## src/rtl/fetch_unit.sv

```systemverilog
// Instruction fetch stage: drives the instruction-memory request and writes the F/D register.
// Handles variable-latency responses, stalls, branch redirects and HLT.
module fetch_unit (
  input  logic        clk,
  input  logic        rst,
  input  logic        stall,
  input  logic        branch_taken,
  input  logic [15:0] branch_target,
  output logic        imem_req,
  output logic [15:0] imem_addr,
  input  logic [15:0] imem_rdata,
  input  logic        imem_valid,
  output logic        fd_wen,
  output logic [15:0] instruction_out,
  output logic [15:0] oldPC_out,
  output logic [15:0] newPC_out,
  output logic        halt_out
);

  typedef enum logic [1:0] {
    S_FETCH  = 2'd0,
    S_DRAIN  = 2'd1,
    S_HALTED = 2'd2
  } state_e;

  localparam logic [15:0] NOP    = 16'h0000;
  localparam logic [3:0]  HLT_OP = 4'hF;

  state_e      state_q, state_d;
  logic [15:0] pc_q, pc_d;
  logic [15:0] stale_q, stale_d;
  logic [15:0] pc_inc;
  logic        is_hlt;
  logic        req_c;
  logic [15:0] addr_c;
  logic        wen_c;
  logic [15:0] instr_c;
  logic        halt_c;

  assign pc_inc = pc_q + 16'd2;
  assign is_hlt = (imem_rdata[15:12] == HLT_OP);

  always_ff @(posedge clk or negedge rst) begin
    if (!rst) begin
      state_q <= S_FETCH;
      pc_q    <= 16'h0000;
      stale_q <= 16'h0000;
    end else begin
      state_q <= state_d;
      pc_q    <= pc_d;
      stale_q <= stale_d;
    end
  end

  always_comb begin
    state_d = state_q;
    pc_d    = pc_q;
    stale_d = stale_q;
    req_c   = (state_q != S_HALTED);
    // While draining, the memory still owns the old address; keep presenting it.
    addr_c  = (state_q == S_DRAIN) ? stale_q : pc_q;
    wen_c   = 1'b0;
    instr_c = NOP;
    halt_c  = 1'b0;

    if (branch_taken) begin
      wen_c = 1'b1;
      pc_d  = branch_target;
      if (req_c && !imem_valid) begin
        state_d = S_DRAIN;
        if (state_q != S_DRAIN) begin
          stale_d = pc_q;
        end
      end else begin
        state_d = S_FETCH;
      end
    end else begin
      case (state_q)
        S_FETCH: begin
          if (imem_valid) begin
            if (!stall) begin
              wen_c   = 1'b1;
              instr_c = imem_rdata;
              if (is_hlt) begin
                halt_c  = 1'b1;
                state_d = S_HALTED;
              end else begin
                pc_d = pc_inc;
              end
            end
          end else begin
            wen_c = !stall;
          end
        end
        S_DRAIN: begin
          wen_c = !stall;
          if (imem_valid) begin
            state_d = S_FETCH;
          end
        end
        S_HALTED: begin
          wen_c = 1'b0;
        end
        default: begin
          state_d = S_FETCH;
        end
      endcase
    end
  end

  // Reset gates the outputs combinationally so they are quiet the instant rst falls.
  assign imem_req        = rst & req_c;
  assign imem_addr       = addr_c;
  assign fd_wen          = rst & wen_c;
  assign instruction_out = rst ? instr_c : NOP;
  assign halt_out        = rst & halt_c;
  assign oldPC_out       = pc_q;
  assign newPC_out       = pc_inc;

endmodule

```

## config.mk

```make
export PLATFORM = ihp-sg13g2
export DESIGN_NAME = fetch_unit
export DESIGN_NICKNAME = d
export VERILOG_FILES = /design/src/rtl/fetch_unit.sv
export SDC_FILE = /design/constraint.sdc
export NUM_CORES = 1
export LEC_CHECK = 0
export BUFFER_PORTS_ARGS = -buffer_cell sg13g2_buf_2
export CELL_PAD_IN_SITES_DETAIL_PLACEMENT = 2
export CELL_PAD_IN_SITES_GLOBAL_PLACEMENT = 2
export CORE_MARGIN = 20
export CORE_UTILIZATION = 28
export CTS_BUF_LIST = sg13g2_buf_4
export CTS_CLUSTER_DIAMETER = 80
export DETAILED_ROUTE_END_ITERATION = 10
export PLACE_DENSITY = 0.8
export SLEW_MARGIN = 10
export SYNTH_ARGS = -nofsm -noshare
export SYNTH_HDL_FRONTEND = slang
export SYNTH_SLANG_ARGS = --single-unit
export TNS_END_PERCENT = 1
```

## constraint.sdc

```tcl
create_clock -name clk -period 1.2 [get_ports clk]
set_input_delay 0.24 -clock clk [delete_from_list [all_inputs] [get_ports clk]]
set_output_delay 0.24 -clock clk [all_outputs]
set_load 0.03 [all_outputs]
```

After elaboration in Yosys (flattened, before gate mapping)

Index checks and enable logic that the tools add are counted.

$add $sub $neg: 1
Equal/unequal tests: 12
Multiplexer cells: 27
Bitwise logic cells: 3
Reduce and logical (&&, ||, !) cells: 9

Operator list:

| cell                                                            | count |
|---|---|
| 16-bit 2-to-1 mux                                               | 11 |
| 16-bit by 2-bit adder with 16-bit output, second input constant | 1 |
| 3-bit != test, second input constant                            | 4 |
| 2-bit 2-to-1 mux                                                | 5 |
| 1-bit 2-to-1 mux                                                | 9 |
| 2-bit != test, second input constant                            | 3 |
| 2-bit case mux with 3 select lines                              | 1 |
| 5-bit AND reduction                                             | 1 |
| 4-bit == test, second input constant                            | 1 |
| 2-bit by 1-bit != test with 1-bit output, second input constant | 2 |
| 4-bit AND reduction                                             | 1 |
| 2-bit nonzero test                                              | 2 |
| 1-bit AND                                                       | 3 |
| 3-bit AND reduction                                             | 1 |
| 2-bit by 1-bit == test with 1-bit output, second input constant | 1 |
| 2-bit == test, second input constant                            | 1 |
| 1-bit logical NOT                                               | 2 |
| 2-bit logical NOT                                               | 1 |
| 1-bit case mux with 2 select lines                              | 1 |
| 1-bit logical AND                                               | 1 |

Register bits after elaboration: 34
Input port bits: 37
Output and inout bits: 67
Logic and storage cells: 55

Logic depth before layout (Yosys ltp)

Gate-level depths: netlist of run 1.

Depth in word-level cells: 7
Mapped depth: 6
Depth with buffers taken out: 4

Least setup slack after synthesis of run 1

No wires, ideal clock.

Path kind: flip-flop to output port
Start point: reg pc_q[2] (netlist: oldPC_out[2])
End point: out newPC_out[13]
Arrival time: 1.233 ns
Data required time: 0.960 ns
Path slack: -0.273 ns
Stages on the path, launching flop included: 7
Buffers on the path: 2
Path through: dfrbpq_1 buf_8 nand4_1 or3_1 buf_4 nor2_1 xor2_1

Word-level cells in the longest chain between the ends: 1

RTL lines:

| element                                  | line | source |
|---|---|---|
| from (decl)                              | 30   | `logic [15:0] pc_q, pc_d;` |
| from (signal assigned)                   | 50   | `pc_q <= pc_d;` |
| 16-bit by 2-bit adder with 16-bit output | 40   | `assign pc_inc = pc_q + 16'd2;` |
| to (decl)                                | 16   | `output logic [15:0] newPC_out,` |

Every way passes these cells.

Worst setup path in the final report of run 1

Start point: reg pc_q[1] (netlist: oldPC_out[1])
End point: out newPC_out[12]

The elaborated chain is that of the path after synthesis.

==> impl_metrics.ini, run 1 <==
[floorplan]
start_util = 0.296
core_um2 = 13400
dieArea_um2 = 25300
std_cell_rows = 30
die_w_um = 159
ios = 104
dieHeight_um = 159
num_tap_cells = 0

[worst_setup_path]
slowest_stage = or3_1
path_depth = 6
cp-startpoint = oldPC_out[1]
critPathRequiredTime_ps = 960
start_kind = flop
critPathMaxFanout = 4
critPathTopFamily = simple AND/OR/NAND/NOR gates
r2r-end = oldPC_out[10]
r2r-start = oldPC_out[1]
cp-end-kind = output pin
crit_path_max_incr_delay_ps = 210
cp_cell_sequence = nand4_1, buf_4, or3_1, nor2_1, xor2_1, buf_2
critPathBufInv = 2
crit_end = newPC_out[12]
reg2reg_setup_slack_ps = -40
arrival_ps = 1210
critPathKind = reg -> out
ff2ff_path_depth = 8

[clock_network]
cts_made_buffers = 9
clock_latency_ps = 230
htree_levels = 3
hold_buffers = 0
cts_tree = done
path_clk_slew_ps = 40
cts.path.max_buffers = 2
cts.sinks = 34
ctsRootBufferMaster = buf_4

[power]
power_switching_w = 0.000941
finalPower_w = 0.00340
comb_power_share = 0.298
clock_power_share = 0.170
pwr_density_cell_nw_per_um2 = 600
p_int_w = 0.00246
ir_drop_uv = 11900
power_leakage_nw = 512
seq_power_share = 0.533
sw_frac_of_total = 0.276

[synth]
syn-num-nets = 292
yosys_warnings = 1
ys.flop_type = dfrbpq_1
seq_area_frac_synth = 0.419
synth-seq-cells = 34
avgSynthCellArea_um2 = 15.6
syn_inst = 255
syn_area_um2 = 3980
synth_cell_type_count = 31

[sta]
fin_ws_ps = -250
setup_viol = 39
worst_pin_slew_ps = 260
rsz0062_at_grt = true
slew_violations = 0
period_needed_ps = 1450
drv_fanout = 0
skew_ps = 5.60
slew_headroom = 0.896
fmax_ghz = 0.690
finalCritPeriodShare = 1.21
hold_viol = 0

[drt]
dr.pass1.iters = 4
antenna_left = 0
vias_per_cell = 5.72
drc = 0
drt-total-wl_mm = 13.1
wl_per_cell_um = 31.3
vias = 2390
first_iter_violations = 100

[finish]
nFillCells = 926
final_cell_mix = buf_2 (105), buf_1 (38), dfrbpq_1 (28)
layout.nets = 451
drive_gt1_frac = 0.392
final_area_um2 = 5670
final_common_cell = buf_2
area_delta_synth_final_pct = 42.7
num_antenna_cells = 0

[placed_design]
dpl_cell_area_um2 = 5230
io_buffers = 103
dp_hpwl_mm = 10.6
pre_cts_ws_ps = -30.6
gp_congestion = 0.521

[grt]
antenna_found_initial = 0
grt_max_degree = 9
grt_util_all_layers = 0.0699
grt_pass1_vias = 2564
grt_pass1_wl_mm = 19.8
grt-ovfl-total = 0

[status]
run_status = finished with violations
violations = setup timing

[hold_path]
hold_path.class = in -> reg

[job]
max_cap_viol_count = 0
[kinds of logic (layout without fill, tap and decap cells)]
logic type	after synthesis	in the layout	synth area share
compound gates	31	31	0.0753
simple gates	121	121	0.279
flops	34	34	0.419
buf+inv	29	192	0.0602
xor+xnor	19	19	0.0694
mux	21	21	0.0968
[final cells by class]
| cell class | instances | area [um2] | share of cell area |
|---|---|---|---|
| Multi-Input combinational cell | 192 | 2110 | 0.372 |
| Sequential cell | 34 | 1680 | 0.296 |
| Timing Repair Buffer | 168 | 1670 | 0.295 |
| Clock buffer | 9 | 131 | 0.0230 |
| Inverter | 9 | 50.8 | 0.00896 |
| Clock inverter | 6 | 32.7 | 0.00576 |
[power groups by stage]
stage / Clock (W) / Sequential [W] / Combinational (W)
final: 0.000577 / 0.00181 / 0.00101
after floorplan: 0 / 0.00189 / 0.000500
after CTS: 0.000586 / 0.00181 / 0.000982
after global routing: 0.000647 / 0.00183 / 0.00109
after global placement: 0 / 0.00182 / 0.000935
after detailed placement: 0 / 0.00183 / 0.000957
[metrics by stage]
step                 util  std cells  setup TNS [ps]  hold slack (ps)
finish              0.422        418           -3390              186
CTS                 0.408        417           -5200              176
global placement    0.389        396               0              273
floorplan               -        255           -1290              263
global route        0.422        418           -7770              170
detailed placement  0.389        396            -372              277
[routing by layer]
layer | wire [um] | GRT usage
Metal3 | 4800 | 0.0918
Metal5 | 0 | 0
Metal4 | 129 | 0
Metal2 | 8150 | 0.201
[state kept, by name, summed over array words and instances (netlist names)]
| register | count |
|---|---|
| oldPC_out | 16 |
| stale_q | 16 |
| state_q | 2 |
[cells in the mapped netlist, types with 2 or more instances]
cell type	instances	area share
a221oi_1	2	0.0073
a22oi_1	4	0.011
and2_1	19	0.043
and3_1	2	0.0064
and4_1	2	0.0073
buf_1	14	0.026
buf_2	3	0.0068
buf_8	2	0.012
dfrbpq_1	34	0.42
inv_1	9	0.012
mux2_1	19	0.087
mux2_2	2	0.010
nand2_1	32	0.058
nand2b_1	4	0.0091
nand3_1	16	0.037
nand4_1	10	0.027
nor2_1	11	0.020
nor2b_1	7	0.016
nor3_1	7	0.016
o21ai_1	24	0.055
or4_1	5	0.018
xnor2_1	10	0.037
xor2_1	9	0.033
[worst min-delay path by stage]
stage | end | cells past startpoint | slack [ps] | startpoint
after CTS | state_q[0] | 2 | 180 | imem_valid
after floorplan | stale_q[10] | 2 | 260 | stale_q[10]
after detailed placement | stale_q[1] | 2 | 280 | stale_q[1]
final | state_q[0] | 2 | 190 | imem_valid
after global placement | stale_q[14] | 2 | 270 | stale_q[14]
after global routing | oldPC_out[2] | 3 | 170 | branch_target[2]
[what timing repair did]
| action | CTS | global route |
|---|---|---|
| setup buffers | 6 | 1 |
| gates resized for setup | 17 | 34 |
| pin swaps | 6 | 9 |
| setup endpoints to repair | 48 | 50 |
(Power assumes the default switching activity.)
==> run 2: changes to the inputs <==
BUFFER_PORTS_ARGS = default   (was -buffer_cell sg13g2_buf_2)
CORE_UTILIZATION = 35   (was 28)
CTS_BUF_LIST = sg13g2_buf_4 sg13g2_buf_8   (was sg13g2_buf_4)
DONT_BUFFER_PORTS = 1   (was default)
PLACE_DENSITY = 0.79   (was 0.8)
==> impl_metrics.ini, run 2 (synthesized netlist as in run 1, its figures left out) <==
[hold_path]
hold_path.class = in -> reg
whs_path_depth = 1
hold_end = state_q[0]
min_from = imem_valid

[finish]
area_delta_synth_final_pct = 27.8
final_core_util = 0.469
drive_gt1_frac = 0.322
layout.nets = 364
nFillCells = 694
final_common_cell = buf_1
final_cell_mix = buf_1 (35), nand2_1 (26), dfrbpq_1 (26)
num_antenna_cells = 0
final_area_um2 = 5080

[drt]
dr.pass1.iters = 5
drc = 0
vias = 2116
vias_per_cell = 6.37
wl_per_cell_um = 36.3
antenna_left = 0
first_iter_violations = 178
drt-total-wl_mm = 12.0

[grt]
grt_util_all_layers = 0.0761
grt_max_degree = 49
antenna_found_initial = 0
grt-ovfl-total = 0
grt_pass1_vias = 2287
grt_pass1_wl_mm = 17.8

[placed_design]
pre_cts_ws_ps = -55.5
dpl_cell_area_um2 = 4620
io_buffers = 0
gp_congestion = 0.649
dp_hpwl_mm = 9.23

[floorplan]
core_um2 = 10800
dieArea_um2 = 21500
std_cell_rows = 27
die_w_um = 147
start_util = 0.367
num_tap_cells = 0
ios = 104
dieHeight_um = 147

[worst_setup_path]
cp-end-kind = output pin
critPathKind = reg -> out
critPathMaxFanout = 4
start_kind = flop
ff2ff_path_depth = 9
critPathRequiredTime_ps = 960
r2r-end = oldPC_out[10]
reg2reg_setup_slack_ps = -130
r2r-start = oldPC_out[7]
arrival_ps = 1230

[clock_network]
ctsRootBufferMaster = buf_4
cts_tree = done
htree_levels = 3
path_clk_slew_ps = 50
cts.path.max_buffers = 2
clock_latency_ps = 230
cts.sinks = 34
cts_made_buffers = 9

[power]
seq_power_share = 0.542
power_leakage_nw = 392
comb_power_share = 0.279
power_switching_w = 0.000908
pwr_density_cell_nw_per_um2 = 660
clock_power_share = 0.179
p_int_w = 0.00244
finalPower_w = 0.00335
ir_drop_uv = 12700
sw_frac_of_total = 0.271

[sta]
final.setup.tns_ps = -3240
skew_ps = 7.49
rsz0062_at_grt = true
worst_pin_slew_ps = 283
slew_headroom = 0.887
finalCritPeriodShare = 1.23
hold_viol = 0
fin_ws_ps = -274
slew_violations = 0
setup_viol = 40
period_needed_ps = 1470
drv_fanout = 0
fmax_ghz = 0.679

[status]
run_status = finished with violations
violations = setup timing

[job]
max_cap_viol_count = 0
## run 2: changes by cell type in the layout (fill, tap and decap cells not counted), moves of 3 or more
cell	before	now
and2_1	18	3
and2_2	1	16
buf_1	38	35
buf_2	105	21
buf_4	25	15
buf_8	9	17
mux2_1	19	11
mux2_2	2	10
## run 2: cell type report
type / instances / area [um2] / area share
clock buffers: 9 / 131 / 0.0257
repair buffers: 81 / 1020 / 0.201
clock inverters: 7 / 38.1 / 0.00750
multi-input cells: 192 / 2160 / 0.425
flip-flops and latches: 34 / 1680 / 0.331
inverters: 9 / 50.8 / 0.0100
## run 2: power groups by stage
stage,sequential (W),clock [W],combinational [W]
floorplan,0.00189,0,0.000500
global placement,0.00182,0,0.000859
detailed placement,0.00183,0,0.000883
CTS,0.00181,0.000607,0.000927
global route,0.00183,0.000660,0.00100
finish,0.00182,0.000598,0.000935
## run 2: per-layer routing
layer	wire length, um	share of wire	GRT usage	up-vias
Metal2	6690	0.56	0.202	1041
Metal5	0	0	0	-
Metal1	-	-	-	1051
Metal3	5240	0.44	0.114	24
Metal4	104	0.0086	0	0
## run 2: per-stage QoR
| step | cells | hold slack (ps) |
|---|---|---|
| after global routing | 332 | 42.9 |
| after CTS | 329 | 52.7 |
| after detailed placement | 309 | 276 |
| final | 332 | 60.1 |
| after floorplan | 255 | 263 |
| after global placement | 309 | 271 |
## run 2: repair_timing
item                       4_1_cts  5_1_grt
gates resized for setup         46       21
setup endpoints to repair       50       53
pin swaps                       10       15
setup buffers                    4        3
hold buffers                     0        0
## run 2: worst max-delay path by stage
stage,start,end,slack (ps),cells past startpoint
final,oldPC_out[7],newPC_out[11],-270,6
after global placement,oldPC_out[1],newPC_out[12],-40,6
after detailed placement,oldPC_out[7],newPC_out[15],-60,6
after floorplan,oldPC_out[5],newPC_out[15],-210,5
after CTS,oldPC_out[5],newPC_out[11],-300,6
after global routing,oldPC_out[8],newPC_out[13],-380,6
## run 2: critical path: stages, from the launching register on
cell and delay (ps):
dfrbpq_2 190, nand4_1 130, buf_2 130, or3_2 210
nor2_1 90, xnor2_1 140, buf_8 120
==> run 3: changes to the inputs <==
ABC_AREA = 1   (was default)
CORE_UTILIZATION = 36   (was 35)
PLACE_DENSITY = 0.82   (was 0.79)
clock period = 1.4 ns   (was 1.2 ns; I/O delays follow)
==> impl_metrics.ini, run 3 <==
[status]
run_status = finished with violations
violations = setup timing

[sta]
worst_pin_slew_ps = 358
setup_viol = 16
skew_ps = 9.82
fin_ws_ps = -583
rsz0062_at_grt = true
slew_violations = 0
fmax_ghz = 0.504
period_needed_ps = 1980
hold_viol = 0
final.setup.tns_ps = -5590
drv_fanout = 0
slew_headroom = 0.857
finalCritPeriodShare = 1.42

[floorplan]
ios = 104
die_w_um = 139
core_um2 = 9300
dieArea_um2 = 19300
dieHeight_um = 139
num_tap_cells = 0
std_cell_rows = 25
start_util = 0.378

[synth]
syn_inst = 257
syn-num-nets = 294
yosys.area.top_type = dfrbpq_1
yosys_warnings = 1
synth-seq-cells = 34
yosysMostFrequentCell = nand2_1
seq_area_frac_synth = 0.474
ys.flop_type = dfrbpq_1
ys_top_cells_by_area = dfrbpq_1 (47%), nand2_1 (8.3%), o21ai_1 (7.7%), inv_1 (5.6%), a21oi_1 (4.6%)
syn_area_um2 = 3520
synth.top_cell.area_share = 0.474
avgSynthCellArea_um2 = 13.7
synth_cell_type_count = 20
synthTopCellsByCount = nand2_1 (40), inv_1 (36), dfrbpq_1 (34)

[clock_network]
cts_tree = done
cts.sinks = 34
cts.path.max_buffers = 2
hold_buffers = 0
path_clk_slew_ps = 50
ctsRootBufferMaster = buf_4
clock_latency_ps = 230
htree_levels = 3
cts_made_buffers = 9

[grt]
grt_pass1_wl_mm = 17.3
grt_util_all_layers = 0.0831
grt_pass1_vias = 2188
grt-ovfl-total = 0
grt_max_degree = 37
antenna_found_initial = 0

[finish]
layout.nets = 377
drive_gt1_frac = 0.249
area_delta_synth_final_pct = 27.5
num_antenna_cells = 0
final_cell_mix = inv_1 (39), nand2_1 (39), buf_1 (39)
nFillCells = 634

[power]
clock_power_share = 0.160
pwr_density_cell_nw_per_um2 = 719
sw_frac_of_total = 0.319
p_int_w = 0.00219
ir_drop_uv = 9030
power_switching_w = 0.00103
comb_power_share = 0.302
power_leakage_nw = 316
seq_power_share = 0.537

[placed_design]
io_buffers = 0
dp_hpwl_mm = 9.01
pre_cts_ws_ps = -206
gp_congestion = 0.578

[worst_setup_path]
critPathKind = reg -> out
critPathMaxFanout = 3
arrival_ps = 1700
start_kind = flop
critPathRequiredTime_ps = 1120
cp-end-kind = output pin

[drt]
vias_per_cell = 6.10
vias = 2104
first_iter_violations = 133
antenna_left = 0
wl_metal3_mm = 4.89
drt-total-wl_mm = 12.1
dr.pass1.iters = 4
metal4_length_um = 128
drc = 0
wl_per_cell_um = 35.1
wl_metal2_mm = 7.10

[hold_path]
hold_path.class = in -> async

[job]
max_cap_viol_count = 0
## run 3: cell count changes in the layout (fill, tap and decap cells not counted), moves of 10 or more
cell / previous run / this run
nand2_1: 26 / 39
mux2_1: 11 / 0
buf_8: 17 / 5
and2_2: 16 / 3
buf_2: 21 / 32
a21oi_1: 1 / 16
mux2_2: 10 / 0
inv_1: 15 / 39
nor2_1: 9 / 20
## run 3: worst paths after layout
kind                            endpoint    startpoint  cells after the start  slack [ps]
max                        newPC_out[15]  oldPC_out[1]                     10        -580
min                         oldPC_out[3]           rst                      0         140
max reg2reg                oldPC_out[12]  oldPC_out[1]                     11        -310
min reg2reg                   stale_q[0]    stale_q[0]                      2         290
max in group asynchronous     state_q[1]           rst                      0        1210
min in group clk            oldPC_out[0]  branch_taken                      1         140
## run 3: power by group through the flow
stage / Clock [W] / Combinational [W] / Sequential, W
after detailed placement: 0 / 0.000921 / 0.00174
after CTS: 0.000508 / 0.000937 / 0.00173
after global placement: 0 / 0.000876 / 0.00172
after floorplan: 0 / 0.000541 / 0.00176
final: 0.000517 / 0.000974 / 0.00173
after global routing: 0.000560 / 0.00106 / 0.00175
## run 3: area by class of cell
type / count / area, um2 / area share
inverters: 37 / 210 / 0.0469
multi-input cells: 173 / 1610 / 0.358
flip-flops and latches: 34 / 1680 / 0.374
clock inverters: 7 / 38.1 / 0.00850
clock buffers: 9 / 131 / 0.0291
repair buffers: 85 / 822 / 0.183
## run 3: cells by family (layout without fill, tap and decap cells)
group           count (synthesis)  after routing  share of synthesized area
xor+xnor                        7              7                     0.0289
flops                          34             34                      0.474
buf+inv                        50            138                     0.0846
simple gates                  104            104                      0.245
compound gates                 62             62                      0.168
## run 3: metal layers
layer	track usage	up-vias	share of wire
Metal1	-	1027	-
Metal2	0.233	1052	0.59
Metal3	0.115	25	0.40
Metal4	0	0	0.011
Metal5	0	-	0
## run 3: stage by stage
step	std cells	utilization	total power [W]	area, um2	hold WS [ps]
detailed placement	319	0.438	0.00266	4080	287
floorplan	257	-	0.00230	3530	269
global placement	319	0.438	0.00260	4080	278
finish	345	0.482	0.00322	4490	140
CTS	342	0.469	0.00317	4360	149
global route	345	0.482	0.00336	4490	130
## run 3: timing repair
| item | CTS | global route |
|---|---|---|
| setup buffers | 7 | 4 |
| pin swaps | 2 | 5 |
| hold endpoints to repair | 0 | 0 |
| endpoints found under the setup margin | 43 | 47 |
| gates resized for setup | 23 | 33 |
## run 3: worst max-delay path, stage by stage, from the launching register on
cell      delay (ps)
dfrbpq_2         200
nand2_2           70
nor3_2           140
nand4_1          220
nor3_2           150
nand3_1          180
buf_1            120
nor2_2            50
nand3_1          110
nand2_1           80
nand2_2          140
